[src/rtl/regfile_sb_pkg.sv]
// Shared widths and types for the RV32I register file and its pending-write scoreboard.
package rf_pkg;
  localparam int DATA_W   = 32;
  localparam int NUM_REGS = 32;
  localparam int ADDR_W   = $clog2(NUM_REGS);
  localparam int CNT_W    = 2;

  typedef logic [ADDR_W-1:0] reg_addr_t;
  typedef logic [DATA_W-1:0] reg_data_t;
  typedef logic [CNT_W-1:0]  cnt_t;

  localparam cnt_t CNT_MAX = '1;
endpackage

[src/rtl/regfile_sb_if.sv]
// Decode/writeback-facing signal bundle of regfile_sb; the register file is the slave side.
interface regfile_sb_if;
  import rf_pkg::*;

  logic      i_rd_wren;
  reg_addr_t i_rd_addr;
  reg_data_t i_rd_data;
  reg_addr_t i_rs1_addr;
  reg_addr_t i_rs2_addr;
  reg_data_t o_rs1_data;
  reg_data_t o_rs2_data;
  logic      i_issue_valid;
  reg_addr_t i_issue_rd;
  logic      i_retire;
  logic      i_flush;
  logic      o_rs1_busy;
  logic      o_rs2_busy;
  logic      o_sb_overflow;

  modport slave (
    input  i_rd_wren, i_rd_addr, i_rd_data, i_rs1_addr, i_rs2_addr,
    input  i_issue_valid, i_issue_rd, i_retire, i_flush,
    output o_rs1_data, o_rs2_data, o_rs1_busy, o_rs2_busy, o_sb_overflow
  );

  modport master (
    output i_rd_wren, i_rd_addr, i_rd_data, i_rs1_addr, i_rs2_addr,
    output i_issue_valid, i_issue_rd, i_retire, i_flush,
    input  o_rs1_data, o_rs2_data, o_rs1_busy, o_rs2_busy, o_sb_overflow
  );
endinterface

[src/rtl/regfile_sb_counter.sv]
// Saturating up/down pending-writer counter; clr beats inc/dec, inc+dec together holds.
module sb_counter
  import rf_pkg::*;
(
  input  logic i_clk,
  input  logic i_rst_n,
  input  logic i_inc,
  input  logic i_dec,
  input  logic i_clr,
  output cnt_t o_cnt,
  output logic o_ovf
);
  cnt_t cnt_q;
  cnt_t cnt_d;

  // next count and overflow pulse (an issue into a saturated counter)
  always_comb begin
    cnt_d = cnt_q;
    o_ovf = 1'b0;
    if (i_clr) begin
      cnt_d = '0;
    end else if (i_inc && !i_dec) begin
      if (cnt_q == CNT_MAX) begin
        o_ovf = 1'b1;
      end else begin
        cnt_d = cnt_q + CNT_W'(1);
      end
    end else if (i_dec && !i_inc) begin
      if (cnt_q != '0) begin
        cnt_d = cnt_q - CNT_W'(1);
      end else begin
        cnt_d = cnt_q;
      end
    end else begin
      cnt_d = cnt_q;
    end
  end

  // count state
  always_ff @(posedge i_clk) begin
    if (!i_rst_n) begin
      cnt_q <= '0;
    end else begin
      cnt_q <= cnt_d;
    end
  end

  assign o_cnt = cnt_q;
endmodule

[src/rtl/regfile_sb.sv]
// RV32I register file with per-register pending-write scoreboard.
// Optional same-cycle forwarding (data and retire-aware busy) under REGFILE_BYPASS_EN.
module regfile_sb
  import rf_pkg::*;
(
  input  logic         i_clk,
  input  logic         i_rst_n,
  regfile_sb_if.slave  bus
);
  reg_data_t           regs_q [NUM_REGS];
  cnt_t                cnt_s  [NUM_REGS];
  logic [NUM_REGS-1:0] inc_s;
  logic [NUM_REGS-1:0] dec_s;
  logic [NUM_REGS-1:0] ovf_s;
  logic                ovf_q;
  logic                ovf_d;
  reg_data_t           rs1_data_s;
  reg_data_t           rs2_data_s;
  logic                rs1_busy_s;
  logic                rs2_busy_s;

  assign cnt_s[0] = '0;
  assign inc_s[0] = 1'b0;
  assign dec_s[0] = 1'b0;
  assign ovf_s[0] = 1'b0;

  for (genvar r = 1; r < NUM_REGS; r++) begin : g_sb
    assign inc_s[r] = bus.i_issue_valid && (bus.i_issue_rd == ADDR_W'(r));
    assign dec_s[r] = bus.i_retire && (bus.i_rd_addr == ADDR_W'(r));
    sb_counter u_cnt (
      .i_clk   (i_clk),
      .i_rst_n (i_rst_n),
      .i_inc   (inc_s[r]),
      .i_dec   (dec_s[r]),
      .i_clr   (bus.i_flush),
      .o_cnt   (cnt_s[r]),
      .o_ovf   (ovf_s[r])
    );
  end

  assign ovf_d = ovf_q | (|ovf_s);

  // register array; x0 is never written so it stays zero after reset
  always_ff @(posedge i_clk) begin
    if (!i_rst_n) begin
      for (int i = 0; i < NUM_REGS; i++) begin
        regs_q[i] <= '0;
      end
    end else if (bus.i_rd_wren && (bus.i_rd_addr != '0)) begin
      regs_q[bus.i_rd_addr] <= bus.i_rd_data;
    end
  end

  // sticky overflow flag, cleared only by reset
  always_ff @(posedge i_clk) begin
    if (!i_rst_n) begin
      ovf_q <= 1'b0;
    end else begin
      ovf_q <= ovf_d;
    end
  end

  // source 1 read and busy
  always_comb begin
    rs1_data_s = (bus.i_rs1_addr == '0) ? '0 : regs_q[bus.i_rs1_addr];
    rs1_busy_s = (bus.i_rs1_addr != '0) && (cnt_s[bus.i_rs1_addr] != '0);
`ifdef REGFILE_BYPASS_EN
    if (bus.i_rd_wren && (bus.i_rd_addr == bus.i_rs1_addr) && (bus.i_rs1_addr != '0)) begin
      rs1_data_s = bus.i_rd_data;
    end else begin
      rs1_data_s = rs1_data_s;
    end
    if (bus.i_retire && (bus.i_rd_addr == bus.i_rs1_addr) && (cnt_s[bus.i_rs1_addr] == CNT_W'(1))) begin
      rs1_busy_s = 1'b0;
    end else begin
      rs1_busy_s = rs1_busy_s;
    end
`endif
  end

  // source 2 read and busy
  always_comb begin
    rs2_data_s = (bus.i_rs2_addr == '0) ? '0 : regs_q[bus.i_rs2_addr];
    rs2_busy_s = (bus.i_rs2_addr != '0) && (cnt_s[bus.i_rs2_addr] != '0);
`ifdef REGFILE_BYPASS_EN
    if (bus.i_rd_wren && (bus.i_rd_addr == bus.i_rs2_addr) && (bus.i_rs2_addr != '0)) begin
      rs2_data_s = bus.i_rd_data;
    end else begin
      rs2_data_s = rs2_data_s;
    end
    if (bus.i_retire && (bus.i_rd_addr == bus.i_rs2_addr) && (cnt_s[bus.i_rs2_addr] == CNT_W'(1))) begin
      rs2_busy_s = 1'b0;
    end else begin
      rs2_busy_s = rs2_busy_s;
    end
`endif
  end

  assign bus.o_rs1_data    = rs1_data_s;
  assign bus.o_rs2_data    = rs2_data_s;
  assign bus.o_rs1_busy    = rs1_busy_s;
  assign bus.o_rs2_busy    = rs2_busy_s;
  assign bus.o_sb_overflow = ovf_q;
endmodule

[src/flat_wrapper.sv]
// flat-port wrapper written by rule: the top's interface ports become plain ports
module regfile_sb_flat import rf_pkg::*;
  (i_clk, i_rst_n, bus_i_rd_wren, bus_i_rd_addr, bus_i_rd_data, bus_i_rs1_addr, bus_i_rs2_addr, bus_i_issue_valid, bus_i_issue_rd, bus_i_retire, bus_i_flush, bus_o_rs1_data, bus_o_rs2_data, bus_o_rs1_busy, bus_o_rs2_busy, bus_o_sb_overflow);
  regfile_sb_if bus_i ();
  input  logic i_clk;
  input  logic i_rst_n;
  input wire logic [$bits(bus_i.i_rd_wren)-1:0] bus_i_rd_wren;
  input wire logic [$bits(bus_i.i_rd_addr)-1:0] bus_i_rd_addr;
  input wire logic [$bits(bus_i.i_rd_data)-1:0] bus_i_rd_data;
  input wire logic [$bits(bus_i.i_rs1_addr)-1:0] bus_i_rs1_addr;
  input wire logic [$bits(bus_i.i_rs2_addr)-1:0] bus_i_rs2_addr;
  input wire logic [$bits(bus_i.i_issue_valid)-1:0] bus_i_issue_valid;
  input wire logic [$bits(bus_i.i_issue_rd)-1:0] bus_i_issue_rd;
  input wire logic [$bits(bus_i.i_retire)-1:0] bus_i_retire;
  input wire logic [$bits(bus_i.i_flush)-1:0] bus_i_flush;
  output wire logic [$bits(bus_i.o_rs1_data)-1:0] bus_o_rs1_data;
  output wire logic [$bits(bus_i.o_rs2_data)-1:0] bus_o_rs2_data;
  output wire logic [$bits(bus_i.o_rs1_busy)-1:0] bus_o_rs1_busy;
  output wire logic [$bits(bus_i.o_rs2_busy)-1:0] bus_o_rs2_busy;
  output wire logic [$bits(bus_i.o_sb_overflow)-1:0] bus_o_sb_overflow;
  assign bus_i.i_rd_wren = bus_i_rd_wren;
  assign bus_i.i_rd_addr = bus_i_rd_addr;
  assign bus_i.i_rd_data = bus_i_rd_data;
  assign bus_i.i_rs1_addr = bus_i_rs1_addr;
  assign bus_i.i_rs2_addr = bus_i_rs2_addr;
  assign bus_i.i_issue_valid = bus_i_issue_valid;
  assign bus_i.i_issue_rd = bus_i_issue_rd;
  assign bus_i.i_retire = bus_i_retire;
  assign bus_i.i_flush = bus_i_flush;
  assign bus_o_rs1_data = bus_i.o_rs1_data;
  assign bus_o_rs2_data = bus_i.o_rs2_data;
  assign bus_o_rs1_busy = bus_i.o_rs1_busy;
  assign bus_o_rs2_busy = bus_i.o_rs2_busy;
  assign bus_o_sb_overflow = bus_i.o_sb_overflow;
  regfile_sb u_core (.i_clk(i_clk), .i_rst_n(i_rst_n), .bus(bus_i));
endmodule
[config.mk]
export PLATFORM = asap7
export DESIGN_NAME = regfile_sb_flat
export DESIGN_NICKNAME = d
export VERILOG_FILES = /design/src/rtl/regfile_sb_pkg.sv /design/src/rtl/regfile_sb_if.sv /design/src/rtl/regfile_sb_counter.sv /design/src/rtl/regfile_sb.sv /design/src/flat_wrapper.sv
export SDC_FILE = /design/constraint.sdc
export NUM_CORES = 2
export LEC_CHECK = 0
export BUFFER_PORTS_ARGS = -buffer_cell BUFx3_ASAP7_75t_R
export CORE_MARGIN = 1
export CORE_UTILIZATION = 55
export CORNER = TC
export DETAILED_ROUTE_END_ITERATION = 6
export GPL_TIMING_DRIVEN = 0
export PLACE_DENSITY = 0.74
export SLEW_MARGIN = 10
export SYNTH_ARGS = -nofsm -noshare
export SYNTH_HDL_FRONTEND = slang
export SYNTH_HIERARCHICAL = 1
export SYNTH_MINIMUM_KEEP_SIZE = 0
export SYNTH_SLANG_ARGS = --single-unit
[constraint.sdc]
# times in ps, capacitances in fF
create_clock -name i_clk -period 464 [get_ports i_clk]
set_input_delay 69.6 -clock i_clk [delete_from_list [all_inputs] [get_ports i_clk]]
set_output_delay 69.6 -clock i_clk [all_outputs]
set_load 2 [all_outputs]
[asap7_excerpts/config.mk]
# Some lines of asap7/config.mk
# The design's config.mk overrides what is set with ?=.
export DONT_USE_CELLS          = *x1p*_ASAP7* *xp*_ASAP7*
export DONT_USE_CELLS          += SDF* ICG*
export IO_PLACER_H             ?= M4
export IO_PLACER_V             ?= M5
export MIN_ROUTING_LAYER       ?= M2
export MIN_CLK_ROUTING_LAYER   ?= M4
export MAX_ROUTING_LAYER       ?= M7
[asap7_excerpts/tech.lef]
# Some lines of asap7/lef/asap7_tech_1x_201209.lef
LAYER M2
  TYPE ROUTING ;
  DIRECTION HORIZONTAL ;
  WIDTH 0.018 ;
  PITCH 0.045 0.036 ;
END M2
LAYER M3
  TYPE ROUTING ;
  DIRECTION VERTICAL ;
  PITCH 0.036 ;
  WIDTH 0.018 ;
END M3
LAYER M4
  TYPE ROUTING ;
  DIRECTION HORIZONTAL ;
  PITCH 0.048 ;
  WIDTH 0.024 ;
END M4
LAYER M5
  TYPE ROUTING ;
  DIRECTION VERTICAL ;
  PITCH 0.048 ;
  WIDTH 0.024 ;
END M5
LAYER M6
  TYPE ROUTING ;
  DIRECTION HORIZONTAL ;
  PITCH 0.064 ;
  WIDTH 0.032 ;
END M6
LAYER M7
  TYPE ROUTING ;
  DIRECTION VERTICAL ;
  PITCH 0.064 ;
  WIDTH 0.032 ;
  TYPE ROUTING ;
  DIRECTION VERTICAL ;
END M7
# Some lines of asap7/lef/asap7sc7p5t_28_R_1x_220121a.lef
SITE asap7sc7p5t
  CLASS CORE ;
  SIZE 0.054 BY 0.270 ;
END asap7sc7p5t
[asap7_excerpts/setRC.tcl]
# Some lines of asap7/setRC.tcl
# kohm/um and fF/um, for estimates until the routed wires are extracted.
set_layer_rc -layer M2 -resistance 4.62311E-02 -capacitance 1.84542E-01
set_layer_rc -layer M3 -resistance 3.63251E-02 -capacitance 1.53955E-01
set_layer_rc -layer M4 -resistance 2.03083E-02 -capacitance 1.89434E-01
set_layer_rc -layer M5 -resistance 1.93005E-02 -capacitance 1.71593E-01
set_layer_rc -layer M6 -resistance 1.18619E-02 -capacitance 1.76146E-01
set_layer_rc -layer M7 -resistance 1.25311E-02 -capacitance 1.47030E-01
set_wire_rc -signal -resistance 3.23151E-02 -capacitance 1.73323E-01
set_wire_rc -clock -resistance 5.13971E-02 -capacitance 1.44549E-01
[asap7_excerpts/cells.lib]
/* An excerpt, not the whole library; the values are those that the flow read. It holds, for a
   selection of cell families, the type with the most instances after synthesis. Some cells of the
   worst setup path after synthesis are included. Some of that path's arcs have their delay table,
   with only the index points near the path's slews and loads. Further tables are examples, with
   their first few index points only. Units and nominal conditions, the same in each file, are given
   once. Other cells, attributes and tables are omitted. */
/* asap7/lib/NLDM/asap7sc7p5t_AO_RVT_TT_nldm_211120.lib.gz */
library (asap7sc7p5t_AO_RVT_TT_nldm_211120) {
  delay_model : table_lookup;
  capacitive_load_unit (1,ff);
  leakage_power_unit : "1pW";
  time_unit : "1ps";
  voltage_unit : "1V";
  nom_temperature : 25;
  nom_voltage : 0.7;
  operating_conditions (PVT_0P7V_25C) {
    process : 1;
    temperature : 25;
    voltage : 0.7;
  }
  cell (AO21x1_ASAP7_75t_R) {
    area : 0.08748;
    leakage_power () {
      value : 121.333;
    }
    pin (Y) {
      direction : output;
      function : "(A1 * A2) + (B)";
    }
    pin (A1) {
      direction : input;
      capacitance : 0.556025;
    }
    pin (A2) {
      direction : input;
      capacitance : 0.57002;
    }
    pin (B) {
      direction : input;
      capacitance : 0.570737;
    }
  }
}
/* asap7/lib/NLDM/asap7sc7p5t_INVBUF_RVT_TT_nldm_220122.lib.gz */
library (asap7sc7p5t_INVBUF_RVT_TT_nldm_211120) {
  lu_table_template (delay_template_7x7_x1) {
    variable_1 : input_net_transition;
    variable_2 : total_output_net_capacitance;
  }
  cell (BUFx2_ASAP7_75t_R) {
    area : 0.0729;
    pin (Y) {
      direction : output;
      function : "A";
      timing () {
        related_pin : "A";
        timing_sense : positive_unate;
        timing_type : combinational;
        cell_rise (delay_template_7x7_x1) {
          index_1 ("20, 40");
          index_2 ("2.88, 5.76, 11.52");
          values ( \
            "25.515, 31.5351, 43.0399", \
            "31.04, 37.1229, 48.6769" \
          );
        }
      }
    }
    pin (A) {
      direction : input;
      capacitance : 0.534279;
    }
  }
  cell (INVx1_ASAP7_75t_R) {
    area : 0.04374;
    leakage_power () {
      value : 51.1588;
    }
    pin (Y) {
      direction : output;
      function : "!A";
    }
    pin (A) {
      direction : input;
      capacitance : 0.619928;
    }
  }
  cell (INVx2_ASAP7_75t_R) {
    area : 0.05832;
    pin (Y) {
      direction : output;
      function : "!A";
      timing () {
        related_pin : "A";
        timing_sense : negative_unate;
        timing_type : combinational;
        cell_fall (delay_template_7x7_x1) {
          index_1 ("20, 40");
          index_2 ("1.44, 2.88, 5.76");
          values ( \
            "9.59509, 12.9774, 18.1067", \
            "12.5998, 17.2747, 24.2315" \
          );
        }
      }
    }
    pin (A) {
      direction : input;
      capacitance : 1.19281;
    }
  }
}
/* asap7/lib/NLDM/asap7sc7p5t_SEQ_RVT_TT_nldm_220123.lib */
library (asap7sc7p5t_SEQ_RVT_TT_nldm_220123) {
  power_lut_template (passive_power_template_7x1) {
    variable_1 : input_transition_time;
  }
  cell (DFFHQNx1_ASAP7_75t_R) {
    area : 0.2916;
    leakage_power () {
      value : 229.737;
    }
    pin (QN) {
      direction : output;
      function : "IQN";
    }
    pin (CLK) {
      direction : input;
      capacitance : 0.474736;
      internal_power () {
        when : "(!D * !QN)";
        fall_power (passive_power_template_7x1) {
          index_1 ("5, 10, 20");
          values ( \
            "0.573837, 0.570405, 0.564506" \
          );
        }
      }
    }
    pin (D) {
      direction : input;
      capacitance : 0.558822;
    }
    ff (IQN,IQNN) {
      clocked_on : "CLK";
      next_state : "!D";
    }
  }
}
/* asap7/lib/NLDM/asap7sc7p5t_SIMPLE_RVT_TT_nldm_211120.lib.gz */
library (asap7sc7p5t_SIMPLE_RVT_TT_nldm_211120) {
  lu_table_template (delay_template_7x7_x1) {
    variable_1 : input_net_transition;
    variable_2 : total_output_net_capacitance;
  }
  cell (AND3x1_ASAP7_75t_R) {
    area : 0.08748;
    leakage_power () {
      value : 100.76;
    }
    pin (Y) {
      direction : output;
      function : "(A * B * C)";
    }
    pin (A) {
      direction : input;
      capacitance : 0.589755;
    }
    pin (B) {
      direction : input;
      capacitance : 0.553015;
    }
    pin (C) {
      direction : input;
      capacitance : 0.55229;
    }
  }
  cell (AND4x1_ASAP7_75t_R) {
    area : 0.10206;
    pin (Y) {
      direction : output;
      function : "(A * B * C * D)";
      timing () {
        related_pin : "D";
        timing_sense : positive_unate;
        timing_type : combinational;
        cell_rise (delay_template_7x7_x1) {
          index_1 ("20, 40");
          index_2 ("1.44, 2.88, 5.76");
          values ( \
            "36.2086, 43.1849, 55.4628", \
            "38.8643, 45.865, 58.1706" \
          );
        }
      }
    }
    pin (A) {
      direction : input;
      capacitance : 0.59462;
    }
    pin (B) {
      direction : input;
      capacitance : 0.552521;
    }
    pin (C) {
      direction : input;
      capacitance : 0.549304;
    }
    pin (D) {
      direction : input;
      capacitance : 0.567779;
    }
  }
  cell (OR4x1_ASAP7_75t_R) {
    area : 0.10206;
    pin (Y) {
      direction : output;
      function : "(A) + (B) + (C) + (D)";
      timing () {
        related_pin : "D";
        timing_sense : positive_unate;
        timing_type : combinational;
        cell_rise (delay_template_7x7_x1) {
          index_1 ("10, 20, 40, 80");
          index_2 ("0.72, 1.44");
          values ( \
            "16.5673, 19.7253", \
            "19.8108, 22.9483", \
            "24.6155, 27.7751", \
            "31.056, 34.2735" \
          );
        }
      }
    }
    pin (A) {
      direction : input;
      capacitance : 0.596175;
    }
    pin (B) {
      direction : input;
      capacitance : 0.551855;
    }
    pin (C) {
      direction : input;
      capacitance : 0.547777;
    }
    pin (D) {
      direction : input;
      capacitance : 0.567232;
    }
  }
}
# == Yosys cells after proc, flatten, opt, wreduce, memory -nomap -nowiden ==
# Memory sizes are Yosys's and may differ from the RTL's.
# Index checks and enable logic that the tools add are counted.
# classes
n_eq_ne,124
n_reduce_logical,323
n_bitwise,4
n_addsub,62
muxes,232
magnitude_cmp,2
# op_table
cell,n
2-to-1 mux 2 bit,128
nonzero test 2 bit,95
"equality test 5 bit, second input constant",32
logical AND 1 bit,127
2-to-1 mux 1 bit,98
2-to-1 mux 32 bit,3
AND reduction 3 bit,31
"equality test 5 x 4 -> 1 bit, second input constant",16
"adder 2 x 1 -> 2 bit, second input constant",31
"equality test 2 bit, second input constant",31
zero test 1 bit,62
"inequality test 2 bit, second input constant",31
"subtractor 2 x 1 -> 2 bit, second input constant",31
"equality test 5 x 3 -> 1 bit, second input constant",8
OR reduction 32 bit,1
OR reduction 31 bit,1
binary-select mux 2 bit (select 5 bit),2
"equality test 5 x 2 -> 1 bit, second input constant",4
nonzero test 5 bit,3
"greater-or-equal comparator 6 bit, second input constant",2
NOT 5 -> 6 bit,2
"equality test 5 x 1 -> 1 bit, second input constant",2
zero test 5 bit,2
2-to-1 mux 5 bit,1
other kinds (3),3
# totals
in_bits,58
ram_bits,1024
word_cells,780
out_inout_bits,67
mem_count,1
ff_bits,63
# mem_list
memory,depth,width,read_ports,rd_clocked_by_memory_dff,write_ports,line,text
u_core.regs_q,32,32,2,0,32,regfile_sb.sv:10,reg_data_t regs_q [NUM_REGS];

# == Logic depth before layout (Yosys ltp) ==
# depth
word_depth,8
depth_mapped,12
depth_no_buf,11

# == By module ==
# Netlist, hierarchy kept.
# modules_own_cells
mod,area_per_inst_um2,seq_area_each_um2,cells_each,instances
regfile_sb,843.147,289.559,7421,1
sb_counter,1.954,0.583,19,31

# == Least setup slack after synthesis ==
# OpenSTA, ideal clock, no wires.
# synth_path
path_type,in2reg
start,input port bus_i_rd_addr[3]
end,register u_core.ovf_q (netlist: u_core/bus.o_sb_overflow)
path_buffers,1
required_ps,458.6
t_arrival_ps,382.6
path_stages,12
setup_slack_ps,76.0
setup_time_ps,5.4
path_cell_list,INVx1 -> AND3x1 -> BUFx2 -> AND4x1 -> INVx2 -> NAND2x1 -> OR4x1 -> INVx1 -> OR4x1 -> OR5x1 -> OR4x1 -> AND2x2
# synth_between
elab_chain_cells,8
elab_cells_between_ends,188
cone_classes,eq/ne: 31; mux: 62; bitwise: 1; reduce/logical: 94
# synth_lines
item,line,text
"start, declared",flat_wrapper.sv:8,input wire logic [$bits(bus_i.i_rd_addr)-1:0] bus_i_rd_addr;
equality test 5 bit,regfile_sb.sv:29,assign dec_s[r] = bus.i_retire && (bus.i_rd_addr == ADDR_W'(r));
logical AND 1 bit,regfile_sb.sv:29,
named net u_core.dec_s[19],regfile_sb.sv:13,logic [NUM_REGS-1:0] dec_s;
zero test 1 bit,regfile_sb_counter.sv:22,end else if (i_inc && !i_dec) begin
logical AND 1 bit,regfile_sb_counter.sv:22,
2-to-1 mux 1 bit,regfile_sb_counter.sv:22,
2-to-1 mux 1 bit,regfile_sb_counter.sv:20,if (i_clr) begin
named net u_core.ovf_s[19],regfile_sb.sv:14,logic [NUM_REGS-1:0] ovf_s;
OR reduction 31 bit,regfile_sb.sv:41,assign ovf_d = ovf_q | (|ovf_s);
bitwise OR 1 bit,regfile_sb.sv:41,
"end signal, assigned",regfile_sb.sv:59,ovf_q <= ovf_d;
"end, declared",regfile_sb.sv:15,logic ovf_q;
# The timed path passes the listed nets, and every way through them passes these cells.
# A chain may end at the register's enable or synchronous reset.

# == Worst setup path after layout ==
# layout_path
start,input port bus_i_rs2_addr[0]
end,output port bus_o_rs2_data[14]
# layout_between
elab_chain_cells,2
elab_cells_between_ends,3
cone_classes,mux: 1; reduce/logical: 1; memory: 1
# layout_lines
item,line,text
"start, declared",flat_wrapper.sv:11,input wire logic [$bits(bus_i.i_rs2_addr)-1:0] bus_i_rs2_addr;
memory read (32 x 32 bit) or zero test 5 bit (tied branches),n/a,
2-to-1 mux 32 bit (*),regfile_sb.sv:83,rs2_data_s = (bus.i_rs2_addr == '0) ? '0 : regs_q[bus.i_rs2_addr];
"end, declared",flat_wrapper.sv:17,output wire logic [$bits(bus_i.o_rs2_data)-1:0] bus_o_rs2_data;
# Every way passes the cells marked *; elsewhere a longest branch is shown, timed or not.

# == Use of the excerpt's cells after synthesis ==
# synth_cells_by_type
lib_cell,n,area_um2
AO21x1,1813,158.601
INVx1,1167,51.045
AND3x1,1107,96.840
DFFHQNx1,1055,307.638
BUFx2,716,52.196
OR4x1,42,4.287
INVx2,33,1.925
AND4x1,21,2.143
other types (31),2056,229.037
total,8010,903.712

# == Cell delays on the worst setup path before layout ==
# OpenSTA, ideal clock, no wires.
# synth_launch
path_type,in2reg
port_arrival_ps,69.6
# synth_path_arcs
lib_cell,arc,edge_in_out,input_transition_ps,output_load_fF,cell_delay_ps,out_arrival_ps
INVx1,A to Y,fall to rise,0.0,1.77,9.4,79.0
AND3x1,A to Y,rise to rise,17.3,2.51,33.8,112.8
BUFx2,A to Y,rise to rise,27.8,6.06,34.3,147.1
AND4x1,D to Y,rise to rise,30.4,2.30,41.8,188.9
INVx2,A to Y,rise to fall,28.3,2.05,12.5,201.4
NAND2x1,A to Y,fall to rise,13.4,1.68,17.3,218.7
OR4x1,D to Y,rise to rise,22.2,0.62,19.9,238.6
INVx1,A to Y,rise to fall,9.7,0.57,7.1,245.7
OR4x1,D to Y,fall to fall,6.8,0.51,35.8,281.6
OR5x1,E to Y,fall to fall,12.5,0.55,45.9,327.5
OR4x1,B to Y,fall to fall,14.9,0.53,35.3,362.8
AND2x2,B to Y,fall to fall,12.7,0.56,19.8,382.6
# synth_capture
t_arrival_ps,382.6
required_ps,458.6
setup_slack_ps,76.0

==> summary.txt <==
IO Count - 125
Critical path class - in -> out
Die Wd - 42.54 microns
Root buffer cell - BUFx8
CTS Buf Count - 58
Crit path max fanout - 10
Final wirelength - 42890 microns
Vias - 90281
Clk Latency, worst-skew pair - 117 ps
Cell Int Power - 4.156 mW
Tcrit/Tclk final - 104.9%
Tot GR Track Use - 26.85%
Drt drc - 0
Clock Skew - 9.381 ps
Layout cell share with drive strength beyond 1 - 24.73%
Final Non-Filler Cells - 8686
Synth area leader - DFFHQNx1
Syn_area_per_cell - 0.1128 sq um
Sequential Power Share - 46.0%
Starting Density - 55.47%
Worst Path Required - 394 ps
Die Area - 1809 sq um
Core Area - 1629 sq um
Remaining antenna violation count - 0
Slew Limit Fails - 0
Placed cells - 8499
R2R setup slack - 193 ps
Max Cap Viol - 0
1st-pass router iterations - 6
Count of cell types in the netlist - 39
Least-Margin Pin Slew - 184.8 ps
Syn. warnings - 64
Pin count of the biggest net entering global routing - 63
Post-synthesis sequential area ratio - 34.04%
CP Capture Type - output pin
Final worst path period need - 486.8 ps
Row count - 149
RSZ-0062 raised after global routing - true
Port Buf Inserts - 116
Async S/R FF share, synth - 0%
Number of antenna repair diodes - 0
Synth area leaders - DFFHQNx1, AO21x1, AND3x1
DPL Wire Length - 32380 microns
Post-Syn Nets - 8068
GRT overflow - 0
Die height - 42.54 microns
Outcome - finished with violations
CTS tree - built
Final #Nets - 8329
Synth top area share - 34.04%
Fmax achieved - 2054 MHz
Worst-path clk slew - 20 ps
First DRT Iteration DRCs - 3926
Total Power - 5.939 mW
Setup TNS - -598.3 ps
Seq cells post-synth - 1055
H-tree levels - 2
Area grow syn2layout - 6.087%
WL/cell - 4.938 microns
Synthesized cell area - 903.7 sq um
Fin. Hold Viols - 0
Tightest Hold Check Type - in -> reg
Post-Synthesis Cells - 8010
Sw Pwr - 1.782 mW
Vias/cell - 10.39
CP Launch Type - input port
Clock Sinks - 1055
Number of global-route vias before repair - 70743
Worst vdd ir - 4.083 mV
Ys flop type - DFFHQNx1
PnR worst setup slack - -22.82 ps
Combinational cell fraction of total power - 19.0%
Pwr dens - 6195 nW/um^2
Worst EP arrival - 417 ps
Buffer depth of the longest clock path - 3
LEAKAGE - 907.0 nW
Count of final setup violators - 60
Relative slew margins - 42.26%
Routability cong. - 0.8483
Failing checks - negative setup slack
First-pass GRT wire length - 54790 microns
Net switching share of the total power - 30.00%
Clock network power share - 35.0%
==> sequential cells by signal (all words and copies together) (netlist names) <==
register                  flops
u_core/regs_q               992
u_core/bus.o_sb_overflow      1
u_core/g_sb.u_cnt/o_cnt      62
==> power by group through the flow <==
stage | Sequential, mW | Combinational, mW | Clock (mW)
6_report | 2.73 | 1.13 | 2.08
5_1_grt | 2.73 | 1.10 | 2.11
4_1_cts | 2.74 | 1.05 | 2.04
3_5_place_dp | 2.83 | 1.03 | 0
3_3_place_gp | 2.83 | 1.03 | 0
2_1_floorplan | 2.83 | 0.683 | 0
==> cell usage in the layout (no fill, tap or decap), drive strengths merged, types with 42 or more instances in the layout <==
cell type     n
AO21       1823
OA211       227
NAND2       254
AO22        124
AND3       1107
BUF        1065
AO221       272
OR3         118
NOR2        100
AND2        408
INV        1223
AOI22        62
OA21        147
DFFHQN     1055
OR4          42
OR2          49
==> cell type report <==
| cell class | instances | area [sq um] |
|---|---|---|
| timing repair buffer | 201 | 17.44 |
| clock buffer | 76 | 21.74 |
| inverter | 1201 | 53.09 |
| clock inverter | 26 | 3.310 |
| buffer | 788 | 62.21 |
| sequential | 1055 | 307.6 |
| tap | 373 | 10.88 |
| fill | 8949 | 670.6 |
| multi-input combinational | 4966 | 482.4 |
==> routing by layer <==
metal  vias to the layer above  wire, microns  track usage, %
M1                       28115              -               -
M2                       45310          10360           50.64
M3                       13060          16560           45.03
M4                        3032          11340           25.68
M5                         746           3614           12.54
M6                          18           1007           1.570
M7                           -              5        0.009153
==> cells by family after synthesis <==
| logic type | after synthesis | synth area share, % |
|---|---|---|
| compound gates | 2862 | 32.82 |
| simple gates | 2104 | 20.52 |
| buf+inv | 1989 | 12.62 |
| flops | 1055 | 34.04 |
==> cells in the mapped netlist (25+ instances only) <==
library cell     n
OA21x2         147
AOI211x1        31
NOR2x1          99
AND2x2         406
NAND2x1        252
AND3x1        1107
AO221x1        272
OR4x1           42
AO21x1        1813
OA211x2        227
AOI21x1         33
BUFx2          716
AO32x1          33
INVx1         1167
AO22x1         124
AO222x2         35
DFFHQNx1      1055
INVx2           33
AOI22x1         62
BUFx3           42
OA33x2          25
OR2x2           49
OR3x1          118
==> worst paths after layout <==
path,start,end,cells after the start
worst max-delay path,bus_i_rs2_addr[0],bus_o_rs2_data[14],10
worst min-delay path,bus_i_rd_data[6],u_core/regs_q[9][6]$_SDFFCE_PN0P_,3
worst max register to register,u_core/g_sb[21].u_cnt/o_cnt[1]$_SDFFE_PP0P_,u_core/bus.o_sb_overflow$_SDFF_PN0_,6
worst min register to register,u_core/g_sb[25].u_cnt/o_cnt[0]$_SDFFE_PP0P_,u_core/g_sb[25].u_cnt/o_cnt[1]$_SDFFE_PP0P_,2
==> worst max-delay path, stage by stage <==
cell and delay, ps:
BUFx6f 19, INVx2 17, BUFx3 34, BUFx6f 41
BUFx3 40, AO21x1 28, AO21x1 33, AOI22x1 34
AO21x1 41, BUFx3 27
==> through the flow <==
stage          area, sq um  hold WS (ps)  util [%]  setup WS (ps)
5_1_grt              958.7        0.3779     58.84         -14.89
3_3_place_gp         924.7         71.89     56.76         -26.24
6_report             958.7         5.747     58.84         -22.82
2_1_floorplan        903.7         70.24         -          76.01
3_5_place_dp         924.7         72.89     56.76         -26.08
4_1_cts              956.9        0.3499     58.73         -12.31
==> timing repair <==
action,in CTS,in global routing
pin swaps,30,18
hold buffers,61,1
setup endpoints to repair,64,59
gates resized for setup,41,59
setup buffers,20,3
endpoints found under the hold margin,32,1
Note: power is estimated with default switching activity, not from simulation.
